File: config.mk
export PLATFORM = ihp-sg13g2
export DESIGN_NAME = alu_writeback_buffer
export DESIGN_NICKNAME = d
export VERILOG_FILES = /design/src/rtl/alu_writeback_buffer.sv
export SDC_FILE = /design/constraint.sdc
export NUM_CORES = 1
export LEC_CHECK = 0
export ABC_AREA = 1
export ABC_CLOCK_PERIOD_IN_PS = 3500
export BUFFER_PORTS_ARGS = -buffer_cell sg13g2_buf_2
export CORE_UTILIZATION = 60
export CTS_CLUSTER_SIZE = 7
export DETAILED_ROUTE_END_ITERATION = 8
export PLACE_DENSITY_LB_ADDON = 0.25
export SETUP_SLACK_MARGIN = 0.2
export SLEW_MARGIN = 15
export SYNTH_ARGS = -nofsm -noshare
export SYNTH_HDL_FRONTEND = slang
export SYNTH_SLANG_ARGS = --single-unit
File: constraint.sdc
create_clock -name clk -period 3.5 [get_ports clk]
set_clock_uncertainty 0.2 [all_clocks]
set_input_delay 0.35 -clock clk [delete_from_list [all_inputs] [get_ports clk]]
set_output_delay 0.35 -clock clk [all_outputs]
set_load 0.005 [all_outputs]
File: src/rtl/alu_writeback_buffer.sv
// In-order writeback buffer between the ALU bitwise units and the register-file write port.
// Optional zero-latency bypass when empty: define WB_BYPASS_EN.
module alu_writeback_buffer #(
  parameter int WIDTH  = 16,
  parameter int ADDR_W = 3,
  parameter int DEPTH  = 4
) (
  input  logic                     clk,
  input  logic                     reset,
  input  logic                     in_valid,
  output logic                     in_ready,
  input  logic [WIDTH-1:0]         in_result,
  input  logic [ADDR_W-1:0]        in_dest,
  output logic                     wb_valid,
  input  logic                     wb_ready,
  output logic [WIDTH-1:0]         wb_data,
  output logic [ADDR_W-1:0]        wb_addr,
  output logic                     zero_flag,
  output logic                     neg_flag,
  output logic [$clog2(DEPTH):0]   count
);

  localparam int PTR_W = $clog2(DEPTH);
  localparam int CNT_W = PTR_W + 1;
  localparam logic [CNT_W-1:0] FULL_CNT = CNT_W'(DEPTH);

  typedef struct packed {
    logic [ADDR_W-1:0] addr;
    logic [WIDTH-1:0]  data;
  } entry_t;

  entry_t           mem_q [DEPTH];
  logic [PTR_W-1:0] wr_ptr_q, wr_ptr_d;
  logic [PTR_W-1:0] rd_ptr_q, rd_ptr_d;
  logic [CNT_W-1:0] count_q, count_d;
  logic             zero_q, zero_d;
  logic             neg_q, neg_d;

  logic   empty, full, push, pop, wb_fire;
  entry_t in_entry, head;

  assign in_entry = '{addr: in_dest, data: in_result};
  assign empty    = (count_q == '0);
  assign full     = (count_q == FULL_CNT);
  // in_ready depends on occupancy only, never on wb_ready.
  assign in_ready = !full;

`ifdef WB_BYPASS_EN
  logic bypass;
  // An empty buffer forwards the incoming result straight to the write port.
  assign bypass   = empty && in_valid;
  assign wb_valid = !empty || in_valid;
  assign head     = !empty ? mem_q[rd_ptr_q] : (bypass ? in_entry : '0);
  assign push     = in_valid && in_ready && !(bypass && wb_ready);
  assign pop      = !empty && wb_ready;
`else
  assign wb_valid = !empty;
  assign head     = empty ? '0 : mem_q[rd_ptr_q];
  assign push     = in_valid && in_ready;
  assign pop      = wb_valid && wb_ready;
`endif

  assign wb_fire   = wb_valid && wb_ready;
  assign wb_data   = head.data;
  assign wb_addr   = head.addr;
  assign zero_flag = zero_q;
  assign neg_flag  = neg_q;
  assign count     = count_q;

  always_comb begin
    wr_ptr_d = wr_ptr_q;
    rd_ptr_d = rd_ptr_q;
    count_d  = count_q;
    zero_d   = zero_q;
    neg_d    = neg_q;
    if (push) wr_ptr_d = wr_ptr_q + PTR_W'(1);
    if (pop)  rd_ptr_d = rd_ptr_q + PTR_W'(1);
    case ({push, pop})
      2'b10:   count_d = count_q + CNT_W'(1);
      2'b01:   count_d = count_q - CNT_W'(1);
      default: count_d = count_q;
    endcase
    // Flags track what actually reached the register file, bypassed or buffered.
    if (wb_fire) begin
      zero_d = (head.data == '0);
      neg_d  = head.data[WIDTH-1];
    end
  end

  always_ff @(posedge clk or posedge reset) begin
    if (reset) begin
      wr_ptr_q <= '0;
      rd_ptr_q <= '0;
      count_q  <= '0;
      zero_q   <= 1'b0;
      neg_q    <= 1'b0;
    end else begin
      wr_ptr_q <= wr_ptr_d;
      rd_ptr_q <= rd_ptr_d;
      count_q  <= count_d;
      zero_q   <= zero_d;
      neg_q    <= neg_d;
    end
  end

  // Storage needs no reset: the output is gated by occupancy.
  always_ff @(posedge clk) begin
    if (push) mem_q[wr_ptr_q] <= in_entry;
  end

endmodule

==> impl_metrics.py, run 1 <==
metrics = {
    "setup_path": {
        "cp_max_fo": 8,
        "worstPathRequired_ns": 2.95,
        "startpoint": "rd_ptr_q[0]",
        "worstSetupStartpointType": "flop",
        "reg2reg_to": "zero_flag",
        "cp-end-kind": "output pin",
        "worst_r2r_startpoint": "rd_ptr_q[0]",
        "critPathKind": "flop to output pin",
        "r2r_cells": 11,
        "r2r_slack_ns": 1.68,
        "worst_ep_arrival_time_ns": 1.63,
    },
    "die": {
        "core_area_um2": 12400,
        "start_util_pct": 62.5,
        "io_pins": 49,
        "fp.dieW_um": 149,
        "die_area_um2": 22100,
        "dieHeight_um": 149,
        "rows": 29,
        "nWellTaps": 0,
    },
    "cells_and_area": {
        "final_nets": 683,
        "n_fill_cell": 596,
        "final_area_um2": 9040,
        "register_area_um2": 4160,
        "layout.cells.non_filler": 669,
        "syn_to_final_growth_pct": 16.9,
        "drive_gt1_share_pct": 10.9,
        "multi_input_area_um2": 2800,
        "antennaDiodeCount": 0,
    },
    "run_status": {
        "status": "finished with violations",
        "violations": "max-fanout violations",
    },
    "power_and_ir_drop": {
        "seq_power_share_pct": 52.8,
        "power.share.clock_pct": 15.2,
        "comb_power_share_pct": 31.9,
        "p_leak_nw": 254,
        "p_sw_share_pct": 29.1,
        "internal_power_mw": 2.81,
        "total_switching_power_mw": 1.16,
        "ir_drop_v": 0.00748,
        "p_per_area_nw_per_um2": 439,
    },
    "clock_network": {
        "cts_tree": "built",
        "cts_buffers": 17,
        "clockRootBuffer": "buf_4",
        "clock_sinks": 85,
        "cts_resized": 0,
        "path_clk_slew_ns": 0.03,
        "clk_path_buf_depth": 2,
        "insertion_delay_ns": 0.33,
        "htree_levels": 4,
    },
    "detailed_routing": {
        "drc": 0,
        "vias_per_cell": 5.37,
        "wl_metal4_um": 549,
        "routed_wirelength_um": 13800,
        "routedWlPerCell_um": 20.6,
        "wl_metal3_um": 6210,
        "drt-initial-drc-count": 183,
        "wl_metal2_um": 6990,
        "ant_nets": 0,
        "first_pass_iters": 4,
        "num_vias": 3594,
    },
    "worst_hold_path": {
        "min_path_type": "input port to flop",
        "holdPathStages": 3,
        "hold_start": "in_valid",
        "holdPathEnd": "wr_ptr_q[0]",
    },
    "synthesis": {
        "ys_warn_count": 1,
        "synth-seq-area-share_pct": 53.9,
        "postSynthCellCount": 507,
        "synth_cell_type_count": 22,
        "syn_area_per_cell_um2": 15.2,
        "synthesis.area_um2": 7730,
        "ys_ff_latch": 85,
    },
    "sta": {
        "setup-tns-final_ns": 0,
        "max_freq_mhz": 459,
        "tightest_slew_ns": 0.267,
        "timing.final.ws_setup_ns": 1.32,
        "slew_headroom_pct": 89.4,
        "finalSetupViolCount": 0,
        "fin_crit_sh_pct": 62.3,
        "final.min_clock_period_ns": 2.18,
        "drv_fanout": 1,
        "rsz0062_at_grt": "no",
        "hold_viol": 0,
        "finalMaxSlewViolations": 0,
    },
    "job": {
        "cap_violations": 0,
    },
    "grt": {
        "grt_overflow": 0,
        "grt_pass1_vias": 3606,
        "grt_start_max_net_pins": 17,
        "track_usage_pct": 8.83,
        "grt_pass1_wl_um": 22200,
        "antenna_found_initial": 0,
    },
    "placed_design": {
        "placed_cells": 640,
        "gp_congestion": 0.475,
        "dpl.hpwl_um": 10800,
        "pre_cts_ws_ns": 1.70,
        "placed_area_um2": 8570,
        "io_buffers": 48,
    },
}
Yosys cell counts:
| cell type | n | share of area, % |
|---|---|---|
| nor2_1 | 25 | 2.3 |
| nand3b_1 | 5 | 0.82 |
| tiehi | 1 | 0.094 |
| a22oi_1 | 1 | 0.14 |
| nand2b_1 | 26 | 3.1 |
| xnor2_1 | 5 | 0.94 |
| buf_4 | 11 | 2.1 |
| buf_1 | 7 | 0.66 |
| o21ai_1 | 84 | 9.9 |
| inv_1 | 58 | 4.1 |
| buf_2 | 3 | 0.35 |
| a21oi_1 | 25 | 2.9 |
| nor2b_1 | 3 | 0.35 |
| nor3_2 | 1 | 0.21 |
| nor2_2 | 2 | 0.28 |
| nand2_1 | 128 | 12 |
| buf_8 | 8 | 2.4 |
| nand3_1 | 23 | 2.7 |
| nand2_2 | 3 | 0.42 |
| dfrbpq_1 | 85 | 54 |
| inv_2 | 2 | 0.19 |
| xor2_1 | 1 | 0.19 |
cells by family (layout without fill, tap and decap cells):
| group | count (synthesis) | in the layout | share of synthesized area (%) |
|---|---|---|---|
| XOR/XNOR | 6 | 6 | 1.13 |
| buffers and inverters | 89 | 176 | 9.79 |
| AND/OR/NAND/NOR | 216 | 216 | 22.2 |
| other | 1 | 76 | 0.0939 |
| AO/OA/AOI/OAI | 110 | 110 | 12.9 |
| flip-flops | 85 | 85 | 53.9 |
through the flow:
step,hold slack (ns),power (mW),util [%]
floorplan,0.0604,2.98,-
global placement,0.0735,3.31,69.3
detailed placement,0.0786,3.37,69.3
CTS,0.0127,3.99,72.9
global route,0.0212,4.23,73.1
finish,0.0396,3.97,73.1
timing repair:
item | in CTS | in global routing
endpoints found under the hold margin | 0 | 1
setup buffers | 0 | 0
hold buffers | 0 | 1
cell type report:
cell class                 count  area share [%]
multi-input combinational    332            31.0
sequential                    85            46.1
timing repair buffer          88            8.13
inverter                      60            3.65
clock buffer                  17            4.34
clock inverter                11           0.663
tie                           76            6.10
power by group through the flow:
stage / logic [mW] / clock network [mW] / registers [mW]
finish: 1.27 / 0.605 / 2.10
global route: 1.43 / 0.664 / 2.13
CTS: 1.27 / 0.620 / 2.10
detailed placement: 1.26 / 0 / 2.11
global placement: 1.21 / 0 / 2.10
floorplan: 0.934 / 0 / 2.05
cells in the final DEF (no fill, tap or decap):
cell type,instances
buf_4,1
buf_2,48
xor2_1,1
xnor2_1,5
nand3b_1,5
inv_1,69
nand3_1,23
a21oi_1,25
nand2b_1,26
dfrbpq_1,85
o21ai_1,84
tiehi,76
nor2_1,25
inv_2,2
nor2_2,2
dlygate4sd3_1,1
nand2_2,3
a22oi_1,1
nor3_2,1
nand2_1,128
nor2b_1,3
buf_1,39
buf_8,16
routing by layer:
| layer | GRT usage (%) | vias up | share of wire, % |
|---|---|---|---|
| Metal5 | 0 | - | 0.094 |
| Metal4 | 0 | 2 | 4.0 |
| Metal3 | 14.4 | 97 | 45 |
| Metal2 | 21.7 | 1587 | 51 |
| Metal1 | - | 1908 | - |
registers in the layout, summed over array words and instances (netlist names):
| signal | count |
|---|---|
| rd_ptr_q | 2 |
| neg_flag | 1 |
| zero_flag | 1 |
| mem_q | 76 |
| count | 3 |
| wr_ptr_q | 2 |
how the worst max path moves through the flow:
stage / end / slack, ns
after CTS: wb_data[8] / 1.33
after global routing: wb_data[8] / 1.21
after global placement: zero_flag / 1.77
final: wb_data[8] / 1.32
after floorplan: wb_addr[0] / 2.24
after detailed placement: wb_data[8] / 1.70
critical path: stages, from the launching register on:
cell      delay (ns)
dfrbpq_1        0.28
buf_1           0.21
buf_1           0.18
buf_1           0.20
nor2_1          0.08
nand3b_1        0.11
a21oi_1         0.12
buf_2           0.11
No activity file was read; power rests on OpenSTA's default activity.
==> inputs of run 2 (changes only) <==
Settings changed: ABC_CLOCK_PERIOD_IN_PS 3500 to 2300, CORE_UTILIZATION 60 to 58.
Clock period 3.5 ns to 2.3 ns, I/O delays scaled along.
==> impl_metrics.py, run 2 (synthesized netlist as in run 1, its figures left out) <==
metrics = {
    "cells_and_area": {
        "largest-register": "mem_q",
        "drive_gt1_share_pct": 11.0,
        "n_fill_cell": 646,
        "antennaDiodeCount": 0,
        "final_common_cell": "nand2_1",
        "fin_util_pct": 72.0,
        "final_nets": 702,
        "layout_common_cells": "nand2_1, dfrbpq_1, o21ai_1, tiehi, inv_1",
        "largest_reg_flops": 76,
        "syn_to_final_growth_pct": 21.2,
        "final_area_um2": 9370,
    },
    "clock_network": {
        "path_clk_slew_ns": 0.03,
        "cts_buffers": 17,
        "htree_levels": 4,
        "cts_tree": "built",
        "clock_sinks": 85,
        "post-cts-setup-buffers": 0,
        "insertion_delay_ns": 0.34,
        "clk_path_buf_depth": 2,
        "clockRootBuffer": "buf_4",
    },
    "sta": {
        "drv_fanout": 1,
        "hold_viol": 0,
        "finalSetupViolCount": 0,
        "max_freq_mhz": 524,
        "fin_crit_sh_pct": 83.0,
        "slew_headroom_pct": 86.7,
        "tightest_slew_ns": 0.334,
        "setup-tns-final_ns": 0,
        "final.min_clock_period_ns": 1.91,
        "finalMaxSlewViolations": 0,
        "rsz0062_at_grt": "no",
        "hold_slack_ns": 0.0836,
        "timing.final.ws_setup_ns": 0.392,
    },
    "grt": {
        "antenna_found_initial": 0,
        "grt_pass1_vias": 3667,
        "grt_start_max_net_pins": 17,
        "grt_pass1_wl_um": 23100,
        "track_usage_pct": 9.17,
        "grt_overflow": 0,
    },
    "setup_path": {
        "worstSetupStartpointType": "flop",
        "cp-end-kind": "output pin",
        "worst_ep_arrival_time_ns": 1.48,
        "worstPathRequired_ns": 1.87,
        "cp_max_fo": 8,
        "critPathKind": "flop to output pin",
    },
    "detailed_routing": {
        "routed_wirelength_um": 14500,
        "first_pass_iters": 4,
        "vias_per_cell": 5.35,
        "drc": 0,
        "ant_nets": 0,
        "num_vias": 3680,
        "drt-initial-drc-count": 195,
        "routedWlPerCell_um": 21.1,
    },
    "placed_design": {
        "placed_area_um2": 8560,
        "io_buffers": 48,
        "gp_congestion": 0.471,
        "dpl.hpwl_um": 11100,
        "pre_cts_ws_ns": 0.623,
    },
    "job": {
        "cap_violations": 0,
    },
    "power_and_ir_drop": {
        "ir_drop_v": 0.0152,
        "p_per_area_nw_per_um2": 651,
        "p_leak_nw": 278,
    },
    "run_status": {
        "status": "finished with violations",
        "violations": "max-fanout violations",
    },
    "die": {
        "core_area_um2": 13000,
        "fp.dieW_um": 150,
        "start_util_pct": 59.4,
        "nWellTaps": 0,
        "rows": 30,
        "die_area_um2": 22600,
        "dieHeight_um": 150,
        "io_pins": 49,
    },
    "worst_hold_path": {
        "min_path_type": "flop to flop",
    },
}
## run 2: cell types whose count changed in the layout (fill, tap and decap cells not counted)
cell	before	now
dlygate4sd3_1	1	22
buf_1	39	34
buf_2	48	51
## run 2: path summary, 6_finish.rpt
path / from / end / slack (ns) / cells past startpoint
min in group asynchronous: reset / neg_flag / 0.27 / 3
worst min register to register: wr_ptr_q[0] / wr_ptr_q[0] / 0.08 / 1
worst min-delay path: wr_ptr_q[0] / wr_ptr_q[0] / 0.08 / 1
worst max-delay path: rd_ptr_q[0] / wb_data[13] / 0.39 / 8
max in group asynchronous: reset / zero_flag / 1.30 / 4
worst max register to register: count[0] / mem_q[2][12] / 0.61 / 8
## run 2: layout make-up
| class | count | area (um2) | area share [%] |
|---|---|---|---|
| inverter | 60 | 330 | 3.52 |
| clock buffer | 17 | 392 | 4.18 |
| multi-input combinational | 332 | 2800 | 29.9 |
| sequential | 85 | 4160 | 44.4 |
| timing repair buffer | 107 | 1070 | 11.4 |
| tie | 76 | 552 | 5.89 |
| clock inverter | 11 | 59.9 | 0.639 |
## run 2: per-stage QoR
step / total power [mW] / std cells
final: 6.10 / 688
after global routing: 6.49 / 688
after CTS: 6.12 / 688
after detailed placement: 5.16 / 638
after global placement: 5.08 / 638
after floorplan: 4.54 / 582
## run 2: where the power goes
part / internal [mW] / switching, mW
Combinational: 0.823 / 1.15
Clock: 0.539 / 0.389
Sequential: 2.94 / 0.262
Total: 4.30 / 1.80
## run 2: per-layer routing
layer   routed length, um  global-route usage, %
Metal4                733                      0
Metal3               6250                   14.0
Metal2               7540                   23.7
Metal5                  0                      0
## run 2: critical path: stages (launching register included)
cell	delay (ns)
dfrbpq_1	0.24
buf_2	0.15
buf_1	0.16
buf_1	0.19
nor2_1	0.07
nor2b_1	0.06
nand2_1	0.05
a21oi_1	0.11
buf_2	0.11
## run 2: what timing repair did
action	4_1_cts	5_1_grt
resized for setup	0	1
endpoints found under the setup margin	0	2
hold endpoints to repair	82	0
hold buffers	22	0
